<file path="src/rtl/seg_pkg.sv">
// Shared character codes and segment patterns for the four-digit display.
// Producers build the disp word from these symbolic codes.
package seg_pkg;

    localparam logic [4:0] CH_BLANK = 5'd16;
    localparam logic [4:0] CH_H     = 5'd17;
    localparam logic [4:0] CH_L     = 5'd18;
    localparam logic [4:0] CH_P     = 5'd19;
    localparam logic [4:0] CH_DASH  = 5'd20;
    localparam logic [4:0] CH_R     = 5'd21;
    localparam logic [4:0] CH_O     = 5'd22;
    localparam logic [4:0] CH_N     = 5'd23;
    localparam logic [4:0] CH_T     = 5'd24;
    localparam logic [4:0] CH_U     = 5'd25;
    localparam logic [4:0] CH_Y     = 5'd26;

    // Bit order g,f,e,d,c,b,a; entry 31 listed first, entry 0 last.
    localparam logic [31:0][6:0] SEG_TABLE = {
        7'h00, 7'h00, 7'h00, 7'h00, 7'h00,          // 31..27 unused
        7'h6E, 7'h3E, 7'h78, 7'h54, 7'h5C,          // 26..22 y U t n o
        7'h50, 7'h40, 7'h73, 7'h38, 7'h76, 7'h00,   // 21..16 r - P L H blank
        7'h71, 7'h79, 7'h5E, 7'h39, 7'h7C, 7'h77,   // F E d C b A
        7'h6F, 7'h7F, 7'h07, 7'h7D, 7'h6D, 7'h66,   // 9 8 7 6 5 4
        7'h4F, 7'h5B, 7'h06, 7'h3F                  // 3 2 1 0
    };

endpackage

</file>
<file path="src/rtl/seg_decode.sv">
// Character code to logical (active-high) seven-segment pattern.
module seg_decode
    import seg_pkg::*;
(
    input  logic [4:0] code,
    output logic [6:0] pat
);

    assign pat = SEG_TABLE[code];

endmodule

</file>
<file path="src/rtl/seg_scan.sv">
// Four-digit multiplexed seven-segment scanner with a per-frame input latch
// and an anode blanking gap at the start of every digit slot.
module seg_scan
    import seg_pkg::*;
#(
    parameter int DIV        = 25000,
    parameter int BLANK      = 64,
    parameter int ACTIVE_LOW = 1
) (
    input  logic        clk,
    input  logic        rst,
    input  logic [19:0] disp,
    input  logic [3:0]  dp,
    output logic [3:0]  an,
    output logic [7:0]  seg,
    output logic        frame
);

    localparam int CW = $clog2(DIV);

    logic [CW-1:0] cnt;
    logic [1:0]    digit;
    logic          primed;
    logic [19:0]   lat_disp;
    logic [3:0]    lat_dp;
    logic [3:0]    an_r;
    logic [7:0]    seg_r;
    logic          cnt_end;
    logic          load;
    logic [4:0]    code;
    logic [6:0]    pat;

    assign cnt_end = (cnt == CW'(DIV - 1));
    assign load    = (cnt_end && (digit == 2'd3)) || !primed;

    always_comb begin
        code = lat_disp[4:0];
        case (digit)
            2'd0: code = lat_disp[4:0];
            2'd1: code = lat_disp[9:5];
            2'd2: code = lat_disp[14:10];
            2'd3: code = lat_disp[19:15];
            default: code = lat_disp[4:0];
        endcase
    end

    seg_decode u_decode (
        .code (code),
        .pat  (pat)
    );

    always_ff @(posedge clk) begin
        if (rst) begin
            cnt      <= '0;
            digit    <= 2'd0;
            primed   <= 1'b0;
            frame    <= 1'b0;
            lat_disp <= {4{CH_BLANK}};
            lat_dp   <= 4'b0;
            an_r     <= 4'b0;
            seg_r    <= 8'b0;
        end else begin
            cnt    <= cnt_end ? '0 : cnt + CW'(1);
            primed <= 1'b1;
            frame  <= load;
            if (cnt_end) begin
                digit <= digit + 2'd1;
            end
            // Latch only at the frame boundary so a frame never mixes old and new digits.
            if (load) begin
                lat_disp <= disp;
                lat_dp   <= dp;
            end
            an_r  <= (cnt < CW'(BLANK)) ? 4'b0000 : (4'b0001 << digit);
            seg_r <= {lat_dp[digit], pat};
        end
    end

    assign an  = (ACTIVE_LOW != 0) ? ~an_r  : an_r;
    assign seg = (ACTIVE_LOW != 0) ? ~seg_r : seg_r;

endmodule

</file>
<file path="config.mk">
export PLATFORM = asap7
export DESIGN_NAME = seg_scan
export DESIGN_NICKNAME = d
export VERILOG_FILES = /design/src/rtl/seg_pkg.sv /design/src/rtl/seg_decode.sv /design/src/rtl/seg_scan.sv
export SDC_FILE = /design/constraint.sdc
export NUM_CORES = 1
export LEC_CHECK = 0
export BUFFER_PORTS_ARGS = -buffer_cell BUFx4_ASAP7_75t_R
export CORE_UTILIZATION = 30
export CORNER = TC
export CTS_BUF_LIST = BUFx8_ASAP7_75t_R
export DETAILED_ROUTE_END_ITERATION = 8
export PLACE_DENSITY = 0.6
export SLEW_MARGIN = 20
export SYNTH_ARGS = -nofsm -noshare
export SYNTH_HDL_FRONTEND = slang
export SYNTH_SLANG_ARGS = --single-unit
</file>
<file path="constraint.sdc">
# times in ps, capacitances in fF
create_clock -name clk -period 505 [get_ports clk]
set_clock_uncertainty 10 [all_clocks]
set_input_delay 101 -clock clk [delete_from_list [all_inputs] [get_ports clk]]
set_output_delay 101 -clock clk [all_outputs]
set_load 0.5 [all_outputs]
</file>
==> key figures, run 1 <==
Clock network
  – Hold_buf cts: 0
  – TritonCTS Sinks: 55
  – Postcts setup bufs: 0
  – PostCTS Resize Cnt: 0
  – Clock Tree Buf Depth: 2
  – Clock Tree Root: BUFx8
  – TritonCTS Buffers: 5
  – CTS clk-pin slew, worst paths: 20 ps
  – CTS tree: built
  – CTS H-tree lvls: 2
  – Worst-Skew Late Latency: 52 ps

Routing
  – Vias/cell: 6.33
  – Final wirelength: 680 um
  – DRT M2 WL: 306 um
  – Routed wire length per instance: 1.70 um
  – Residual DRC: 0
  – DR WL M3: 306 um
  – M4 routed wirelength: 44 um
  – DR vias: 2532
  – Pre-antenna DRT Iters: 2
  – DRT iter0 DRCs: 133
  – Antenna viol nets, final: 0

Die
  – Core ar.: 126 um^2
  – Die W: 13.4 um
  – Rows: 41
  – Die area: 179 um^2
  – Die Y: 13.4 um
  – Initial core utilization: 31.0%
  – I/O pins: 39

Cells and area
  – Fill cells: 618
  – # diodes: 0
  – Area growth syn-to-layout: 15.1%
  – Layout cell share with drive strength beyond 1: 39.3%
  – NumNets Final: 343

Worst setup path
  – CP startpoint kind: register
  – Critical Path AT: 415 ps
  – Crit Path Class: register to register
  – Worst flop-to-flop path startpoint: cnt[10]
  – Maximum fanout along the worst path: 33
  – Setup crit start: cnt[10]
  – Crit end category: register
  – Worst path required time: 533 ps

Power
  – Final Power: 0.000260 W
  – P per Cell Area: 5800 nW/um^2
  – Pleak: 38.8 nW
  – Worst VDD drop: 0.00164 V

Run
  – Max-Cap Viols: 0

Logic synthesis
  – Syn_nets: 317
  – Syn. warnings: 1
  – Main synth FF type: DFFHQNx1
  – Post-Synthesis Cells: 291
  – Area leader, netlist: DFFHQNx1
  – Yosys top cell area share: 41.2%
  – Synth top area cells: DFFHQNx1 41%, NAND2x1 9.9%, OA211x2 9.9%, AND3x1 3.8%, AND2x2 3.4%
  – Asr flop ratio synth: 0%
  – Mapped cell area: 38.9 um^2
  – Sequential fraction of the synthesis area: 41.2%
  – Number of synthesized register bits: 55
  – Avg Inst Size Synth: 0.134 um^2
  – Yosys cell types: 32

Timing
  – Minimum clock period after layout: 387 ps
  – Slew @ Worst Pin: 187 ps
  – Slew margin rel.: 41.7%
  – Pins Over Slew Limit: 0
  – Fin crit share: 76.6%
  – Fin Setup TNS: 0 ps
  – Hold Vio Cnt, Final: 0
  – Final setup viols: 0
  – Fmax: 2580 MHz
  – RSZ-0062 raised after global routing: false

Worst hold path
  – Worst hold path startpoint: cnt[9]
  – Tightest Hold Check Type: register to register

Placed design
  – Buffers on Ports: 38
  – Final GP Congestion: 0.499
  – Post-DP HPWL: 482 um

GRT
  – Global-route usage over all layers: 4.84%
  – Number of global-route vias before repair: 2345
  – Pin count of the biggest net entering global routing: 34
  – Congestion Overflow GR: 0
  – First-pass GRT wire length: 1120 um

Outcome
  – Status: complete, no violations
[registers in the layout, summed over array words and instances (netlist names)]
register / flops
lat_disp: 20
lat_dp: 4
digit: 2
primed: 1
cnt: 15
an_r: 4
frame: 1
seg_r: 8
[cells in the final DEF (no fill, tap or decap), types with 2 or more instances in the layout]
cell type and n:
DFFHQNx1 55, NAND2x1 44, BUFx4 38, OA211x2 33, INVx1 17, AND3x1 17, AND2x2 15, AO21x1 14
NOR2x1 10, OR2x2 10, OA21x2 9, OR3x1 8, OR4x1 6, OAI21x1 5, BUFx8 5, XNOR2x2 4
AOI211x1 4, AND4x1 3, INVx2 3, AND5x1 2, XOR2x2 2, AOI21x1 2, AO211x2 2
[cells in the mapped netlist, types with 2 or more instances]
cell,count
OA211x2,33
OA21x2,9
OR3x1,8
OAI21x1,5
AND5x1,2
AO211x2,2
AOI211x1,4
NOR2x1,10
INVx1,17
NAND2x1,44
AND3x1,17
DFFHQNx1,55
AND4x1,3
AND2x2,15
OR4x1,6
AOI21x1,2
XOR2x2,2
BUFx3,5
OR2x2,10
BUFx2,14
AO21x1,14
XNOR2x2,4
[cells by family after synthesis]
logic type | share of synthesized area (%)
buffers and inverters | 6.48
AOI/OAI and AO/OA | 22.4
DFF | 41.2
and+or+nand+nor | 27.4
xor gates and xnor gates | 2.47
[critical path: stages (launching register included)]
cell and delay [ps]:
DFFHQNx1 69, AND5x1 48, AND4x1 34, AND5x2 51
AOI21x1 56, BUFx6f 53, NAND2x1 18, OA211x2 28
[where the power goes]
part	internal [W]	switching, W	leakage [nW]
Sequential	0.000135	0.00000415	12.3
Clock	0.0000365	0.0000441	1.45
Combinational	0.0000226	0.0000170	25.0
Total	0.000194	0.0000652	38.8
[final cells by class]
class                   instances  area [um^2]  area share, %
multi-input cells             197         20.3           45.4
flip-flops and latches         55         16.0           35.8
repair buffers                 40         4.11           9.18
well taps                      82         2.39           5.34
clock buffers                   5        0.875           1.95
inverters                      18        0.802           1.79
clock inverters                 3        0.233          0.521
[per-layer routing]
metal | vias up | share of wire, % | track usage (%)
M7 | - | 0 | 0
M6 | 0 | 0 | 0
M5 | 0 | 3.1 | 1.63
M4 | 24 | 6.5 | 2.01
M3 | 82 | 45 | 8.69
M2 | 1365 | 45 | 11.5
M1 | 1061 | - | -
[metrics by stage]
step	instances	cell area (um^2)	hold slack, ps	util [%]	setup slack, ps
CTS	400	44.8	58.7	35.7	121
global route	400	44.8	61.9	35.7	103
floorplan	291	38.9	55.7	-	185
finish	400	44.8	59.2	35.7	118
global placement	392	43.7	58.5	34.8	123
detailed placement	392	43.7	58.5	34.8	117
[path summary, 6_finish.rpt]
kind | to | slack [ps] | depth (start not counted)
setup / recovery | lat_dp[0] | 118 | 7
hold / removal | cnt[9] | 59 | 2
setup reg to reg | lat_dp[0] | 118 | 7
hold reg to reg | cnt[9] | 59 | 2
No activity file was read; power rests on OpenSTA's default activity.
==> run 2, diff against run 1 <==
- clock period: 505 -> 380 ps (I/O delays scaled with it)
==> run 2 against run 1 <==
Compared with the run above: sequential share of layout area fell by 0.48 points; critical path depth unchanged; cell count up 1.0%; power up 36%; largest cell class unchanged; largest power group unchanged.
==> key figures, run 2 (synthesis gave the netlist of run 1 again) <==
Outcome
  – Status: complete, no violations

Power
  – Pleak: 39.5 nW (+1.8%)
  – Worst VDD drop: 0.00241 V (+47%)
  – P per Cell Area: 7770 nW/um^2 (+34%)

Die
  – Die W: 13.4 um (unchanged)
  – Die Y: 13.4 um (unchanged)
  – Core ar.: 126 um^2 (unchanged)
  – Initial core utilization: 31.0% (unchanged)
  – Rows: 41 (unchanged)
  – I/O pins: 39 (unchanged)
  – Die area: 179 um^2 (unchanged)

Placed design
  – Final GP Congestion: 0.510 (+2.1%)
  – DP Worst Slack: 33.8 ps (-83.7 ps)
  – Post-DP HPWL: 483 um (+0.29%)
  – Buffers on Ports: 38 (unchanged)

Timing
  – Hold Vio Cnt, Final: 0 (unchanged)
  – Fin Setup TNS: 0 ps (unchanged)
  – Pins Over Slew Limit: 0 (unchanged)
  – Fmax: 2870 MHz (+11%)
  – Final setup viols: 0 (unchanged)
  – Final worst slack: 32.0 ps (-86.0 ps)
  – Slew @ Worst Pin: 92.7 ps (-93.8 ps)
  – Min Hold Slack: 44.3 ps (-14.8 ps)
  – Minimum clock period after layout: 348 ps (-39.0 ps)
  – RSZ-0062 raised after global routing: false
  – Slew margin rel.: 71.0% (+29 points)
  – Fin crit share: 91.6% (+15 points)

Cells and area
  – Commonest non-fill, non-tap cell in the layout: DFFHQNx1
  – NumNets Final: 347 (+1.2%)
  – # diodes: 0 (unchanged)
  – Layout cell share with drive strength beyond 1: 40.1% (+0.75 points)
  – Max reg flops: 20 (unchanged)
  – Area growth syn-to-layout: 16.7%
  – Fill cells: 611 (-1.1%)
  – Leading cell types in the layout, fill and taps excluded: 55 x DFFHQNx1, 44 x NAND2x1, 38 x BUFx4
  – Final core utilization: 36.2% (+0.49 points)
  – Largest regs: lat_disp: 20 flops, cnt: 15 flops, seg_r: 8 flops
  – Largest register by flop count: lat_disp

GRT
  – Pin count of the biggest net entering global routing: 30 (-12%)
  – Global-route usage over all layers: 4.84% (-0.0054 points)
  – First-pass GRT wire length: 1130 um (+1.2%)
  – Number of global-route vias before repair: 2406 (+2.6%)
  – Congestion Overflow GR: 0 (unchanged)

Routing
  – Routed wire length per instance: 1.64 um (-3.5%)
  – DR vias: 2518 (-0.55%)
  – Vias/cell: 6.23 (-1.5%)
  – Antenna viol nets, final: 0 (unchanged)
  – DRT iter0 DRCs: 88 (-34%)
  – Residual DRC: 0 (unchanged)
  – Pre-antenna DRT Iters: 3 (+1)
  – Final wirelength: 663 um (-2.5%)

Run
  – Max-Cap Viols: 0 (unchanged)

Worst setup path
  – Maximum fanout along the worst path: 29 (-12%)
  – R2R setup slack: 32 ps (-86 ps)
  – Critical Path AT: 377 ps (-38 ps)
  – Slowest CP cell: DFFHQNx1
  – CP peak stage delay: 70 ps (about the same)
  – CP startpoint kind: register
  – CP Cell Sequence: AND5x1 > AND4x1 > AND5x2 > AOI21x1 > BUFx3 > NAND2x1 > OA211x2
  – Crit Path Class: register to register
  – Worst path required time: 409 ps (-124 ps)
  – Crit end category: register

Clock network
  – TritonCTS Buffers: 5 (unchanged)
  – Hold_buf cts: 0 (unchanged)
  – CTS H-tree lvls: 2 (unchanged)
  – Clock Tree Root: BUFx8
  – CTS tree: built
  – Worst-Skew Late Latency: 52 ps (about the same)
  – PostCTS Resize Cnt: 0 (unchanged)
  – TritonCTS Sinks: 55 (unchanged)
  – Postcts setup bufs: 0 (unchanged)
  – Clock Tree Buf Depth: 2 (unchanged)
  – CTS clk-pin slew, worst paths: 21 ps (+2 ps)

Worst hold path
  – Tightest Hold Check Type: primary input to register
[run 2: changes by cell type in the layout (fill, tap and decap cells not counted)]
cell / change
BUFx3: +5
BUFx6f: -1
INVx2: -2
INVx4: +1
CKINVDCx6p67: +1
[run 2: worst max-delay path: cells and delay by family, from the launching register on]
kind                   cells  cell delay, ps
buffers and inverters      1              46
flip-flops                 1              70
AND/OR/NAND/NOR            4             156
AO/OA/AOI/OAI              2              47
[run 2: cell type report]
class	count	area [um^2]	share of cell area, %
clock buffers	5	0.875	1.93
clock inverters	3	0.554	1.22
inverters	18	0.802	1.77
multi-input cells	197	20.3	44.8
flip-flops and latches	55	16.0	35.3
well taps	82	2.39	5.27
repair buffers	44	4.40	9.70
[run 2: per-layer routing]
layer  vias up  track usage, %  wire length (um)
M1        1069               -                 -
M5           0            1.65                18
M4          21            1.92                42
M6           0               0                 0
M2        1334            11.6               302
M7           -               0                 0
M3          94            8.64               299
[run 2: path summary, 6_finish.rpt]
check / endpoint / startpoint / cells after the start
worst max-delay path: lat_disp[1] / cnt[10] / 7
worst min-delay path: digit[1] / rst / 2
worst max register to register: lat_disp[1] / cnt[10] / 7
worst min register to register: cnt[12] / cnt[12] / 2
[run 2: metrics by stage]
step	cells	cell area, um^2	total power [W]
2_1_floorplan	291	38.9	0.000232
3_3_place_gp	396	44.0	0.000244
3_5_place_dp	396	44.0	0.000245
4_1_cts	404	45.4	0.000355
5_1_grt	404	45.4	0.000364
6_report	404	45.4	0.000353
[run 2: power breakdown]
| group | internal (W) | switching, W | leakage, nW | total [W] |
|---|---|---|---|---|
| Sequential | 0.000180 | 0.00000546 | 12.3 | 0.000185 |
| Clock | 0.0000510 | 0.0000642 | 1.63 | 0.000115 |
| Combinational | 0.0000301 | 0.0000225 | 25.5 | 0.0000527 |
==> run 3, diff against run 2 <==
--- a/config.mk
+++ b/config.mk
@@ -7,4 +7,5 @@
 export LEC_CHECK = 0
 export BUFFER_PORTS_ARGS = -buffer_cell BUFx4_ASAP7_75t_R
+export CAP_MARGIN = 0
 export CORE_UTILIZATION = 30
 export CORNER = TC
@@ -12,5 +13,5 @@
 export DETAILED_ROUTE_END_ITERATION = 8
 export PLACE_DENSITY = 0.6
-export SLEW_MARGIN = 20
+export SLEW_MARGIN = 0
 export SYNTH_ARGS = -nofsm -noshare
 export SYNTH_HDL_FRONTEND = slang
==> constraint.sdc (replaced) <==
# times in ps, capacitances in fF
create_clock -name clk -period 380 [get_ports clk]
set_clock_uncertainty 10 [all_clocks]
set_input_delay 19 -clock clk [delete_from_list [all_inputs] [get_ports clk]]
set_output_delay 19 -clock clk [all_outputs]
set_load 0.5 [all_outputs]
==> run 3 against run 2 <==
Compared with the run above: core utilization is 0.78 points higher; non-clock buffer count rose by 19; die area did not move; sequential power barely moved; combinational power grew 6.5%; sequential share of layout area decreased by 0.74 points; via count up 2.6%; first-iteration DRC count fell by 28%; global-route usage barely moved; power shrank 2.8%; sequential cell count unchanged; critical endpoint is now lat_dp[0].
==> key figures, run 3 (synthesis gave the netlist of run 1 again) <==
Power
  – P per Cell Area: 7400 nW/um^2 (-4.8%)
  – Worst VDD drop: 0.00236 V (-1.8%)
  – Pleak: 40.5 nW (+2.5%)

Cells and area
  – Largest regs: lat_disp: 20 flops, cnt: 15 flops, seg_r: 8 flops
  – Area growth syn-to-layout: 19.2%
  – Max reg flops: 20 (unchanged)
  – NumNets Final: 366 (+5.5%)
  – Largest register by flop count: lat_disp
  – # diodes: 0 (unchanged)
  – Leading cell types in the layout, fill and taps excluded: 55 x DFFHQNx1, 44 x NAND2x1, 38 x BUFx4
  – Fill cells: 609 (-0.33%)
  – Commonest non-fill, non-tap cell in the layout: DFFHQNx1
  – Layout cell share with drive strength beyond 1: 42.9% (+2.9 points)

Clock network
  – Clock Tree Root: BUFx8
  – TritonCTS Sinks: 55 (unchanged)
  – CTS clk-pin slew, worst paths: 19 ps (-2 ps)
  – TritonCTS Buffers: 5 (unchanged)
  – Worst-Skew Late Latency: 50 ps (-2 ps)
  – CTS tree: built
  – Clock Tree Buf Depth: 2 (unchanged)
  – CTS H-tree lvls: 2 (unchanged)
  – PostCTS Resize Cnt: 0 (unchanged)

Worst setup path
  – Crit end category: register
  – Worst path required time: 408 ps (-2 ps)
  – CP startpoint kind: register
  – Maximum fanout along the worst path: 24 (-17%)
  – Critical Path AT: 366 ps (-11 ps)
  – Crit Path Class: register to register

Die
  – Die W: 13.4 um (unchanged)
  – Die Y: 13.4 um (unchanged)
  – Die area: 179 um^2 (unchanged)
  – Core ar.: 126 um^2 (unchanged)
  – I/O pins: 39 (unchanged)
  – Rows: 41 (unchanged)
  – Initial core utilization: 31.0% (unchanged)

Outcome
  – Status: complete, no violations

Timing
  – Final worst slack: 41.5 ps (+9.43 ps)
  – Minimum clock period after layout: 339 ps (-9.43 ps)
  – RSZ-0062 raised after global routing: false
  – Hold Vio Cnt, Final: 0 (unchanged)
  – Fmax: 2950 MHz (+2.8%)
  – Pins Over Slew Limit: 0 (unchanged)
  – Final setup viols: 0 (unchanged)
  – Slew margin rel.: 43.7% (-27 points)
  – Fin Setup TNS: 0 ps (unchanged)
  – Fin crit share: 89.1% (-2.5 points)
  – Slew @ Worst Pin: 180 ps (+87.6 ps)

Routing
  – Pre-antenna DRT Iters: 3 (unchanged)
  – Vias/cell: 6.12 (-1.8%)
  – Residual DRC: 0 (unchanged)
  – Routed wire length per instance: 1.61 um (-1.7%)
  – Final wirelength: 681 um (+2.7%)
  – DR vias: 2584 (+2.6%)
  – Antenna viol nets, final: 0 (unchanged)
  – DRT iter0 DRCs: 63 (-28%)

GRT
  – Routing usage on M2: 11.2% (-0.45 points)
  – Number of global-route vias before repair: 2453 (+2.0%)
  – Pin count of the biggest net entering global routing: 31 (+3.3%)
  – Congestion Overflow GR: 0 (unchanged)
  – Global-route usage over all layers: 4.84% (+0.0051 points)
  – GRT Max-Usage Layer: M2
  – M4 Usage GRT: 2.07% (+0.16 points)
  – GR Layer Usage M3: 8.90% (+0.26 points)
  – First-pass GRT wire length: 1130 um (about the same)

Run
  – Max-Cap Viols: 0 (unchanged)

Placed design
  – Final GP Congestion: 0.500 (-1.8%)
  – Post-DP HPWL: 478 um (-1.1%)
  – DP Worst Slack: 38.9 ps (+5.10 ps)
  – Buffers on Ports: 38 (unchanged)

Worst hold path
  – Tightest Hold Check Type: primary input to register
run 3: cell type report:
type                            instances  area (um^2)  share of cell area (%)
Clock inverter                          2        0.117                   0.251
Timing Repair Buffer                   63         5.82                    12.5
Tap cell                               82         2.39                    5.16
Clock buffer                            5        0.875                    1.89
Sequential cell                        55         16.0                    34.6
Multi-Input combinational cell        197         20.3                    43.9
Inverter                               18        0.802                    1.73
run 3: per-layer routing:
metal	up-vias	wire length, um
M7	-	0
M6	0	0
M5	0	22
M4	23	44
M3	86	313
M2	1369	301
M1	1106	-
run 3: power breakdown:
part / switching [W] / leakage [nW] / internal (W) / total (W)
logic: 0.0000233 / 26.9 / 0.0000328 / 0.0000561
registers: 0.00000551 / 12.3 / 0.000180 / 0.000185
clock network: 0.0000546 / 1.30 / 0.0000468 / 0.000101
run 3: worst max-delay path, cell delays in order (launching register included):
cell      delay [ps]
DFFHQNx1          69
AND5x1            48
AND4x1            34
AND5x2            51
AOI21x1           18
BUFx3             43
NAND2x1           19
OA211x2           29
run 3: what timing repair did:
action / CTS / global route
hold buffers: 21 / 0
setup buffers: 0 / 0
hold endpoints to repair: 26 / 0
run 3: path summary, 6_finish.rpt:
kind | startpoint | to | slack, ps | depth (start not counted)
worst max-delay path | cnt[10] | lat_dp[0] | 41 | 7
worst max register to register | cnt[10] | lat_dp[0] | 41 | 7
worst min register to register | cnt[12] | cnt[12] | 58 | 2
worst min-delay path | rst | digit[1] | 6 | 3
run 3: metrics by stage:
| step | cell area [um^2] | total power, W | hold WS [ps] | util, % | instances |
|---|---|---|---|---|---|
| after floorplan | 38.9 | 0.000232 | 25.7 | - | 291 |
| after global placement | 43.9 | 0.000244 | 44.2 | 34.9 | 394 |
| after detailed placement | 43.9 | 0.000245 | 45.6 | 34.9 | 394 |
| after CTS | 46.4 | 0.000346 | 5.33 | 36.9 | 422 |
| after global routing | 46.4 | 0.000354 | 5.23 | 36.9 | 422 |
| final | 46.4 | 0.000343 | 5.70 | 36.9 | 422 |
